==> config.mk <==
export PLATFORM = ihp-sg13g2
export DESIGN_NAME = reg_serializer
export DESIGN_NICKNAME = d
export VERILOG_FILES = /design/src/rtl/reg_serializer.sv
export SDC_FILE = /design/constraint.sdc
export NUM_CORES = 1
export LEC_CHECK = 0
export BUFFER_PORTS_ARGS = -buffer_cell sg13g2_buf_2
export CORE_MARGIN = 20
export CORE_UTILIZATION = 45
export CTS_CLUSTER_DIAMETER = 80
export DETAILED_ROUTE_END_ITERATION = 7
export PLACE_DENSITY = 0.74
export SLEW_MARGIN = 0
export SYNTH_ARGS = -nofsm -noshare
export SYNTH_HDL_FRONTEND = slang
export SYNTH_SLANG_ARGS = --single-unit
export TNS_END_PERCENT = 50
==> constraint.sdc <==
create_clock -name CLK -period 1.2 [get_ports CLK]
set_input_delay 0.24 -clock CLK [delete_from_list [all_inputs] [get_ports CLK]]
set_output_delay 0.24 -clock CLK [all_outputs]
set_load 0.02 [all_outputs]
==> src/rtl/reg_serializer.sv <==
// Parallel-in, serial-out register reader: captures D on START and shifts it out LSB first
// over a valid/ready serial port. Optional even-parity trailer beat when REG_SER_PARITY_EN is defined.
module reg_serializer #(
  parameter int WIDTH = 32
) (
  input  logic             CLK,
  input  logic             RST,
  input  logic             START,
  input  logic [WIDTH-1:0] D,
  output logic             SOUT,
  output logic             SVALID,
  input  logic             SREADY,
  output logic             BUSY,
  output logic             DONE,
  output logic [1:0]       state_dbg
);

`ifdef REG_SER_PARITY_EN
  localparam int BEATS = WIDTH + 1;
`else
  localparam int BEATS = WIDTH;
`endif
  localparam int CNT_W = $clog2(WIDTH + 2);
  localparam logic [CNT_W-1:0] LAST_BEAT = CNT_W'(BEATS - 1);

  typedef enum logic [1:0] {
    S_IDLE  = 2'd0,
    S_SHIFT = 2'd1,
    S_DONE  = 2'd2
  } state_e;

  state_e             state_q, state_d;
  logic [BEATS-1:0]   shreg_q, shreg_d;
  logic [CNT_W-1:0]   cnt_q, cnt_d;
  logic [BEATS-1:0]   load_word;

  // Parity rides in the top bit of the shift register so it falls out as the last beat.
`ifdef REG_SER_PARITY_EN
  assign load_word = {^D, D};
`else
  assign load_word = D;
`endif

  always_ff @(posedge CLK or posedge RST) begin
    if (RST) begin
      state_q <= S_IDLE;
      shreg_q <= '0;
      cnt_q   <= '0;
    end else begin
      state_q <= state_d;
      shreg_q <= shreg_d;
      cnt_q   <= cnt_d;
    end
  end

  // Handshake: a beat transfers on a rising CLK edge where SVALID=1 and SREADY=1.
  // While SVALID=1 and SREADY=0, SOUT and all internal state are held unchanged.
  always_comb begin
    state_d = state_q;
    shreg_d = shreg_q;
    cnt_d   = cnt_q;
    case (state_q)
      S_IDLE: begin
        if (START) begin
          shreg_d = load_word;
          cnt_d   = '0;
          state_d = S_SHIFT;
        end
      end
      S_SHIFT: begin
        if (SREADY) begin
          shreg_d = {1'b0, shreg_q[BEATS-1:1]};
          if (cnt_q == LAST_BEAT) begin
            state_d = S_DONE;
          end else begin
            cnt_d = cnt_q + CNT_W'(1);
          end
        end
      end
      S_DONE: begin
        state_d = S_IDLE;
      end
      default: begin
        state_d = S_IDLE;
      end
    endcase
  end

  // All outputs decode from registered state only.
  assign SVALID    = (state_q == S_SHIFT);
  assign SOUT      = SVALID & shreg_q[0];
  assign BUSY      = (state_q != S_IDLE);
  assign DONE      = (state_q == S_DONE);
  assign state_dbg = state_q;

endmodule

After elaboration in Yosys (flattened, before gate mapping)
Index checks and enable logic that the tools add are counted.

word-level totals
  bits in registers = 40
  bits in latches = 0
  bits in writable memories = 0
  ROM bits = 0
  input bits = 36
  output and inout port bits = 6
  logic and storage cells = 29
  memories kept = 0

cells by class
  add/subtract/negate cells = 1
  multipliers = 0
  div/mod/pow operators = 0
  $lt $le $gt $ge = 0
  equality and inequality tests = 7
  shifts and indexed selects = 0
  muxes and demuxes = 11
  bitwise logic cells = 1
  reduce and logical (&&, ||, !) cells = 6

operators with widths
  operator               number
  $mux W32               2
  $pmux W32 S2           1
  $mux W6                3
  $pmux W6 S2            1
  $add A6 B1 Y6 const B  1
  $eq A6 B5 Y1 const B   1
  $mux W2                3
  $reduce_and A3 Y1      2
  $ne A2 B1 Y1 const B   2
  $ne A2 B2 Y1 const B   2
  $pmux W2 S2            1
  $reduce_and A4 Y1      1
  $reduce_bool A2 Y1     2
  $eq A2 B1 Y1 const B   1
  $eq A2 B2 Y1 const B   1
  $logic_not A2 Y1       1
  $and A1 B1 Y1          1

Longest topological paths before layout
Gate-level depths: netlist of run 1.

  depth after elaboration = 4
  gate-level depth with buffers = 6
  depth with buffers taken out = 5

Worst setup path before layout of run 1
Ideal clock, no wire load.

  path kind = reg2reg
  start = reg state_q[1], in the netlist state_dbg[1]
  end = reg shreg_q[19]
  library setup time = 0.122 ns
  arrival = 0.898 ns
  required time = 1.078 ns
  path slack = 0.181 ns
  cell stages (with the launch flop) = 6
  path buffers = 2
  clock period less this slack = 1.019 ns
  path through = dfrbpq_1 > nand2b_2 > buf_8 > buf_4 > mux2_1 > mux2_1

between the ends
  cells in the longest elaborated chain, start to end = 3
  elaborated cells between the ends (all ways) = 7
  those cells by class = eq/ne: 3; mux: 1; reduce/logical: 3

ends and longest elaborated chain
  what                                              RTL line  source
  from (decl)                                       32        state_e state_q, state_d;
  from (signal assigned)                            50        state_q <= state_d;
  $eq A2 B1 Y1 or $logic_not A2 Y1 (tied branches)  62        case (state_q)
  $ne A2 B1 Y1 (no line) (tied with other cells)    --
  $reduce_and A3 Y1 (no line)                       --
  to (signal assigned)                              51        shreg_q <= shreg_d;
  to (decl)                                         33        logic [BEATS-1:0] shreg_q, shreg_d;

Parallel ways exist; a longest one is shown, timed or not.
A chain may end at the register's enable or synchronous reset.

Worst setup path in the final report of run 1
  start = reg state_q[0], in the netlist state_dbg[0]
  end = out SOUT

between the ends
  cells in the longest elaborated chain, start to end = 2

ends and longest elaborated chain
  what           RTL line  source
  $eq A2 B1 Y1   90        assign SVALID = (state_q == S_SHIFT);
  $and A1 B1 Y1  91        assign SOUT = SVALID & shreg_q[0];
  to (decl)      10        output logic SOUT,

Every way passes these cells.

==> results by group, run 1 <==
Worst setup path
  • CP Launch Type: flop
  • Crit Path Category: flop to output pin
  • Critical path endpoint category: output pin
  • CP Depth: 4
  • Crit path buf inv count: 2
  • Crit-path slowest cell: dfrbpq_1
  • FF-to-FF setup slack: 0.12 ns
  • Worst Reg-to-Reg Cells: 5
  • Slowest cell delay on critical path: 0.25 ns
  • CP delay by family, top: flip-flops
  • Crit path DAT: 0.84 ns
  • Crit-path cells: nand2b_2 -> inv_2 -> and2_1 -> buf_2
  • Worst Path Required: 0.96 ns
  • Max Fanout on Critical Path: 6

Logic synthesis
  • Synth Area per Inst: between 20 and 25 um^2
  • Mux contribution to synthesized area: 30.2%
  • Post-Syn Area: 0.00379 mm^2
  • Largest family of logic cells by synthesized area: multiplexers
  • Post-synthesis compound-gate area fraction: 4.07%
  • Syn_nets: 200
  • Netlist cell types: 27
  • Post-synthesis simple-gate area fraction: ~6.7%
  • Post-synth top flop: dfrbpq_1
  • Register area share after synthesis: around half
  • Seq cells post-synth: 40
  • XOR/XNOR share of the synthesized area: 0%
  • Synth warn: 1
  • Post-Syn Instances: 164

Timing
  • Final min period: 1.08 ns
  • Final Hold Fails: 0
  • Max-fanout violation count: 0
  • Worst Tran Pin Value: 0.234 ns
  • Crit share post-route: 90.2%
  • Clk_skew: 0.00433 ns
  • Max-slew violations: 0
  • Final setup fails: 0
  • F_max: 924 MHz
  • Relative slew slack: 90.7%
  • Setup WS post-layout: between 0.1 and 0.15 ns
  • RSZ-0062 raised after global routing: false
  • Setup TNS: 0 ns
  • Fin Hold WS: 0.182 ns

Cells and area
  • Utilization after layout: roughly 54%
  • N_diodes: 0
  • Most frequent cells in the layout: mux2_1 (62), buf_2 (44), dfrbpq_1 (40)
  • Area grow syn2layout: 12.8%
  • Fin cells: 228
  • Share of layout cells above drive strength 1: approximately a quarter
  • Nets@finish: 266
  • Commonest non-fill, non-tap cell in the layout: mux2_1

Die
  • Ports: 42
  • # rows: 23
  • Core area: 0.00793 mm^2
  • Die Wd: 132 um
  • Full die area: ~0.017 mm^2
  • # Taps: 0
  • Die Ht: 132 um
  • Initial Util: between 40% and 50%

Pwr
  • Leak Pwr: 256 nW
  • Clock Power Share: 13.2%
  • Logic pwr share: 21.1%
  • Sequential share of power: 65.7%
  • Maximum VDD drop: 5.56 mV
  • Switching fraction of total power: 18.5%
  • Internal power: 3.43 mW
  • Power Density: 985 mW/mm^2
  • Psw: 0.778 mW

Clock tree
  • CTS Hold Bufs: 0
  • Post-CTS Setup Repair Bufs: 1
  • Clock sink count: 40
  • CTS tree: done
  • Root Driver: buf_4
  • CTS max path bufs: 2
  • Clk slew on worst S/H paths: 0.04 ns
  • Post-CTS Resized: 0
  • Total CTS buffers: 9
  • Clock Latency Late Sink: 0.23 ns
  • H-tree Lvls: 3

Global route
  • Largest net degree at the start of global routing: 9
  • Grt ovf: 0
  • GRT Overall Usage: 5.17%
  • Vias in the first global route: between 1k and 1.5k
  • Global-route wire length before repair: 9550 um
  • Initial antenna violation count: 0

Place
  • Gp weighted congestion: 0.494
  • Cell total after placement: about 220
  • DP Worst Slack: just over 0.09 ns
  • Detail Placement HPWL: between 4000 and 5000 um
  • Port Buffer Count: between 40 and 50

Detailed routing
  • Wire per inst: between 20 and 30 um
  • Metal3 Wirelength: 2780 um
  • Total wire length: 6130 um
  • DRT antenna net count: 0
  • Post-route DRC: 0
  • Routed via count: 1334
  • Metal4 wire length: 30 um
  • Initial DRC Count: 54
  • Vias per Instance: 5.85
  • Metal2 WL: roughly 3300 um
  • DRT Pass-1 Iters: 4

Min path
  • Min-delay worst type: input port to flop
  • Worst hold path depth: 2

Run status
  • Status: finished clean

Run
  • MaxCap Viol Count: 0
-- metrics by stage --
stage               area, um^2  power [mW]
floorplan                 3790        3.50
global placement          4140        3.66
finish                    4280        4.21
detailed placement        4140        3.68
global route              4280        4.40
CTS                       4280        4.25
-- cell usage after synthesis, types with 3 or more instances --
| master | n | area [um^2] |
|---|---|---|
| nor3_1 | 3 | 27.2 |
| buf_16 | 3 | 136 |
| a21oi_1 | 3 | 27.2 |
| inv_1 | 9 | 49.0 |
| nor2_1 | 6 | 43.5 |
| nand4_1 | 3 | 32.7 |
| mux2_1 | 62 | 1120 |
| nor2b_1 | 3 | 27.2 |
| dfrbpq_1 | 40 | 1960 |
| o21ai_1 | 10 | 90.7 |
-- kinds of logic after synthesis --
family	after synthesis
flops	40
simple gates	27
buf+inv	18
mux	63
compound gates	16
-- area by class of cell --
cell class	count	area, um^2
clock buffer	9	131
fill	427	3650
inverter	10	56.2
multi-input combinational	106	1550
sequential	40	1960
timing repair buffer	63	577
-- final timing paths --
kind | to | from
min in group asynchronous | shreg_q[30] | RST
max reg2reg | shreg_q[1] | state_dbg[0]
max | SOUT | state_dbg[0]
max in group asynchronous | shreg_q[17] | RST
min reg2reg | shreg_q[5] | shreg_q[5]
min | state_dbg[0] | SREADY
-- metal layers --
metal	share of wire (%)	track usage [%]
Metal2	54	13.0
Metal3	45	8.26
Metal4	0.49	0
Metal5	0	0
-- power by group through the flow --
stage	combinational (mW)	clock [mW]	sequential, mW
5_1_grt	0.975	0.615	2.81
3_3_place_gp	0.874	0	2.79
2_1_floorplan	0.773	0	2.72
6_report	0.891	0.555	2.77
4_1_cts	0.902	0.571	2.77
3_5_place_dp	0.891	0	2.79
-- registers in the layout (all words and copies together), names as in the netlist --
name,cells
shreg_q,32
cnt_q,6
state_dbg,2
No activity file was read; power rests on OpenSTA's default activity.
==> run 2, diff against run 1 <==
- PLACE_DENSITY: 0.74 -> 0.78
==> results by group, run 2 (synthesis gave the netlist of run 1 again) <==
Run status
  • Status: finished clean

Timing
  • Final Hold Fails: 0
  • Clk_skew: about 0.0031 ns
  • Worst Tran Pin Value: approximately 0.28 ns
  • Crit share post-route: 91.4%
  • Final min period: 1.10 ns
  • Fin Hold WS: 0.189 ns
  • RSZ-0062 raised after global routing: false
  • Setup TNS: 0 ns
  • F_max: 912 MHz
  • Final setup fails: 0
  • Max-fanout violation count: 0
  • Max-slew violations: 0
  • Relative slew slack: about nine tenths

Worst setup path
  • FF-to-FF Start: state_dbg[0]
  • Crit Path Category: flop to flop
  • Crit path to: shreg_q[7]
  • Worst Reg-to-Reg Cells: 6
  • Max Fanout on Critical Path: 8
  • Worst Path Required: 1.30 ns
  • FF-to-FF setup slack: 0.10 ns
  • CP Launch Type: flop
  • Worst setup startpoint: state_dbg[0]
  • Critical path endpoint category: flop
  • R2R Path End: shreg_q[7]
  • Crit path DAT: between 1 and 1.5 ns

Detailed routing
  • Total wire length: 5890 um
  • DRT Pass-1 Iters: 4
  • Initial DRC Count: 40
  • Routed via count: 1362
  • DRT antenna net count: 0
  • Vias per Instance: approximately 6
  • Post-route DRC: 0
  • Wire per inst: 25.5 um

Clock tree
  • Clk slew on worst S/H paths: 0.04 ns
  • CTS tree: done
  • Clock Latency Late Sink: around 0.22 ns
  • Total CTS buffers: 9
  • Clock sink count: 40
  • Post-CTS Resized: 0
  • CTS max path bufs: 2
  • H-tree Lvls: 3
  • Root Driver: buf_4

Place
  • Gp weighted congestion: 0.498
  • Cell total after placement: 219
  • Port Buffer Count: 41
  • Detail Placement HPWL: roughly 4700 um

Die
  • Core area: 0.00793 mm^2
  • Full die area: 0.0174 mm^2
  • Die Wd: 132 um
  • Die Ht: 132 um
  • # Taps: 0
  • # rows: 23
  • Ports: 42
  • Initial Util: 47.8%

Cells and area
  • Biggest register: shreg_q
  • Fillers: 426
  • N_diodes: 0
  • Fin cells: 231
  • Most frequent cells in the layout: mux2_1 (62), buf_2 (44), dfrbpq_1 (40)
  • Share of layout cells above drive strength 1: around 28%
  • Max FFs per register: 32
  • Commonest non-fill, non-tap cell in the layout: mux2_1
  • Area grow syn2layout: 14.8%
  • Nets@finish: 269

Pwr
  • Power Density: 973 mW/mm^2
  • Leak Pwr: roughly 250 nW
  • Maximum VDD drop: 7.37 mV

Global route
  • Global-route wire length before repair: 9180 um
  • GRT Overall Usage: under 10%
  • Largest net degree at the start of global routing: 9
  • Initial antenna violation count: 0
  • Grt ovf: 0
  • Vias in the first global route: ~1.5k

Run
  • MaxCap Viol Count: 0

Min path
  • Min-delay worst type: input port to flop
==> run 2: power breakdown <==
part           switching (mW)  internal, mW
sequential              0.210          2.56
clock                   0.283         0.275
combinational           0.294         0.614
total                   0.786          3.45
==> run 2: what timing repair did <==
| action | CTS | global route |
|---|---|---|
| endpoints found under the hold margin | 0 | 0 |
| hold buffers | 0 | 0 |
| setup buffers | 0 | 3 |
| setup endpoints to repair | 0 | 1 |
==> run 2: how the worst min path moves through the flow <==
stage | startpoint | to | cells past startpoint
global route | SREADY | state_dbg[0] | 2
detailed placement | shreg_q[22] | shreg_q[22] | 1
finish | SREADY | state_dbg[0] | 2
global placement | shreg_q[31] | shreg_q[31] | 2
floorplan | shreg_q[31] | shreg_q[31] | 2
CTS | SREADY | state_dbg[0] | 2
==> run 2: metal layers <==
metal | global-route usage [%] | up-vias | wire, um
Metal1 | - | 750 | -
Metal2 | 12.0 | 598 | 3290
Metal3 | 7.75 | 14 | 2570
Metal4 | 0 | 0 | 35
Metal5 | 0 | - | 0
==> run 2: worst max-delay path, cell delays in order, from the launching register on <==
cell	delay [ns]
dfrbpq_1	0.22
nand2b_2	0.07
buf_1	0.12
buf_4	0.14
buf_4	0.14
mux2_1	0.17
mux2_1	0.12
==> run 2: stage by stage <==
| step | total power [mW] | cell area, um^2 | utilization, % | worst slack (ns) |
|---|---|---|---|---|
| floorplan | 3.50 | 3790 | - | 0.0557 |
| global placement | 3.68 | 4200 | 53.0 | 0.121 |
| detailed placement | 3.70 | 4200 | 53.0 | 0.105 |
| CTS | 4.26 | 4330 | 54.6 | 0.0188 |
| global route | 4.42 | 4350 | 54.9 | 0.0108 |
| finish | 4.24 | 4350 | 54.9 | 0.103 |
==> run 2: cell type report <==
type / count / area, um^2 / share of cell area (%)
Multi-Input combinational cell: 106 / 1550 / 35.7
Timing Repair Buffer: 66 / 653 / 15.0
Inverter: 10 / 56.2 / 1.29
Clock buffer: 9 / 131 / 3.00
Sequential cell: 40 / 1960 / 45.0
==> run 3, diff against run 2 <==
- ABC_AREA: unset -> 1
- CTS_BUF_LIST: unset -> sg13g2_buf_4 sg13g2_buf_8 sg13g2_buf_16
==> results by group, run 3 <==
Run status
  • Status: finished clean

Pwr
  • Internal power: 3.02 mW
  • Switching fraction of total power: 22.2%
  • PnR Total Power: between 3 and 4 mW
  • Sequential share of power: 63.7%
  • Clock Power Share: between 10% and 20%
  • Maximum VDD drop: 5.67 mV
  • Leak Pwr: 236 nW
  • Power Density: 869 mW/mm^2
  • Psw: 0.862 mW
  • Logic pwr share: 22.2%

Timing
  • Max-fanout violation count: 0
  • Final Hold Fails: 0
  • Setup TNS: 0 ns
  • Clk_skew: 0.00190 ns
  • Relative slew slack: 92.0%
  • Max-slew violations: 0
  • Final setup fails: 0
  • Setup WS post-layout: 0.0611 ns
  • Final min period: approximately 1.1 ns
  • Crit share post-route: 94.9%
  • Fin Hold WS: 0.208 ns
  • F_max: 878 MHz
  • Worst Tran Pin Value: 0.201 ns
  • RSZ-0062 raised after global routing: true

Worst setup path
  • Crit Path Category: flop to output pin
  • Max Fanout on Critical Path: 7
  • Slowest cell delay on critical path: roughly 0.2 ns
  • Crit path DAT: roughly 0.90 ns
  • Most frequent CP cell: buf_8
  • Critical path endpoint category: output pin
  • Crit-path slowest cell: dfrbpq_2
  • CP Launch Type: flop
  • Crit-path cells: inv_2 -> nor2_2 -> buf_8 -> buf_4 -> buf_8 -> buf_8
  • Worst Path Required: 0.96 ns

Logic synthesis
  • Post-Syn Instances: 268
  • Syn_nets: 304
  • Leading area contributor after synthesis: dfrbpq_1
  • Seq cells post-synth: 40
  • Synth warn: 1
  • Post-Syn Area: 0.00377 mm^2
  • Synth area leaders: dfrbpq_1 (52%), nand2_1 (10%), o21ai_1 (8.2%)
  • Top-area cell type share of the netlist area: 52.0%
  • Netlist cell types: 20
  • Post-synth top flop: dfrbpq_1
  • Top post-synthesis cells by count: nand2_1 (54), dfrbpq_1 (40), inv_1 (40), nor2_1 (40), o21ai_1 (34)
  • Synth Area per Inst: around 14 um^2
  • Most common cell in the netlist: nand2_1
  • Register area share after synthesis: 52.0%

Cells and area
  • Utilization after layout: 56.4%
  • Biggest register: shreg_q
  • Max FFs per register: 32
  • Commonest non-fill, non-tap cell in the layout: nand2_1
  • N_diodes: 0
  • Nets@finish: between 300 and 400
  • Post-layout instance area: 0.00447 mm^2
  • Most frequent cells in the layout: nand2_1 (54), buf_2 (47), nor2_1 (40)
  • Area grow syn2layout: 18.8%
  • Share of layout cells above drive strength 1: 20.8%
  • Fin cells: 341

Clock tree
  • Clk slew on worst S/H paths: ~0.040 ns
  • CTS max path bufs: 2
  • Root Driver: buf_4
  • CTS tree: done
  • Clock sink count: 40
  • Clock Latency Late Sink: 0.22 ns
  • H-tree Lvls: 3
  • Total CTS buffers: 9
  • CTS Hold Bufs: 0

Detailed routing
  • Initial DRC Count: 79
  • Routed via count: 1719
  • DRT Pass-1 Iters: 4
  • Post-route DRC: 0
  • Wire per inst: 18.0 um
  • Total wire length: slightly above 6000 um
  • Vias per Instance: 5.04
  • DRT antenna net count: 0

Die
  • # rows: 23
  • Die Ht: 131 um
  • Core area: 0.00793 mm^2
  • Initial Util: a little under half
  • Full die area: 0.0173 mm^2
  • Die Wd: approximately 130 um
  • Ports: 42
  • # Taps: 0

Global route
  • Busiest metal layer after global routing: Metal2
  • Metal2 usage: 11.9%
  • Global-route wire length before repair: slightly below 10000 um
  • Initial antenna violation count: 0
  • Metal4 usage: 0%
  • GRT Overall Usage: 5.04%
  • GR Layer Usage Metal3: under 10%
  • Vias in the first global route: 1751
  • Grt ovf: 0
  • Largest net degree at the start of global routing: 9

Min path
  • Min-delay worst type: input port to flop

Run
  • MaxCap Viol Count: 0

Place
  • Cell total after placement: approximately 330
  • Detail Placement HPWL: 4880 um
  • Port Buffer Count: 41
  • Placed cell area: 0.00425 mm^2
  • Gp weighted congestion: 0.521
  • DP Worst Slack: between 0.05 and 0.06 ns
run 3: layout make-up:
class	count	area, um^2
clock buffer	9	131
multi-input combinational	173	1420
timing repair buffer	78	738
fill	461	3450
sequential	40	1960
inverter	41	227
run 3: kinds of logic (layout without fill, tap and decap cells):
| family | Yosys count | after routing | share of synthesized area (%) |
|---|---|---|---|
| buf+inv | 55 | 128 | 10.4 |
| flops | 40 | 40 | 52.0 |
| simple gates | 107 | 107 | 21.7 |
| compound gates | 66 | 66 | 15.9 |
run 3: layer usage:
metal   routed length (um)  vias up
Metal5                   0        -
Metal4                  15        0
Metal3                2820        4
Metal2                3320      697
Metal1                   -     1018
run 3: worst paths after layout:
check | startpoint | end | slack, ns | depth (start not counted)
max in group asynchronous | RST | shreg_q[20] | 0.61 | 3
worst max register to register | state_dbg[0] | shreg_q[30] | 0.11 | 10
worst max-delay path | state_dbg[0] | SVALID | 0.06 | 6
min in group asynchronous | RST | shreg_q[24] | 0.32 | 2
worst min-delay path | D[31] | shreg_q[31] | 0.21 | 3
worst min register to register | shreg_q[22] | shreg_q[22] | 0.30 | 2
run 3: critical path: cells and delay by family, from the launching register on:
kind,cells,cell delay (ns)
buf+inv,5,0.39
flops,1,0.20
simple gates,1,0.09
run 3: power by group through the flow:
stage | Clock, mW | Sequential [mW] | Combinational [mW]
after floorplan | 0 | 2.47 | 0.619
after global placement | 0 | 2.48 | 0.805
after detailed placement | 0 | 2.50 | 0.821
after CTS | 0.561 | 2.48 | 0.850
after global routing | 0.609 | 2.50 | 0.991
final | 0.547 | 2.48 | 0.863
run 3: repair_timing:
action	in CTS	in global routing
cloned	0	0
setup endpoints to repair	2	3
pin swaps	0	1
gates resized for setup	7	3
setup buffers	0	4
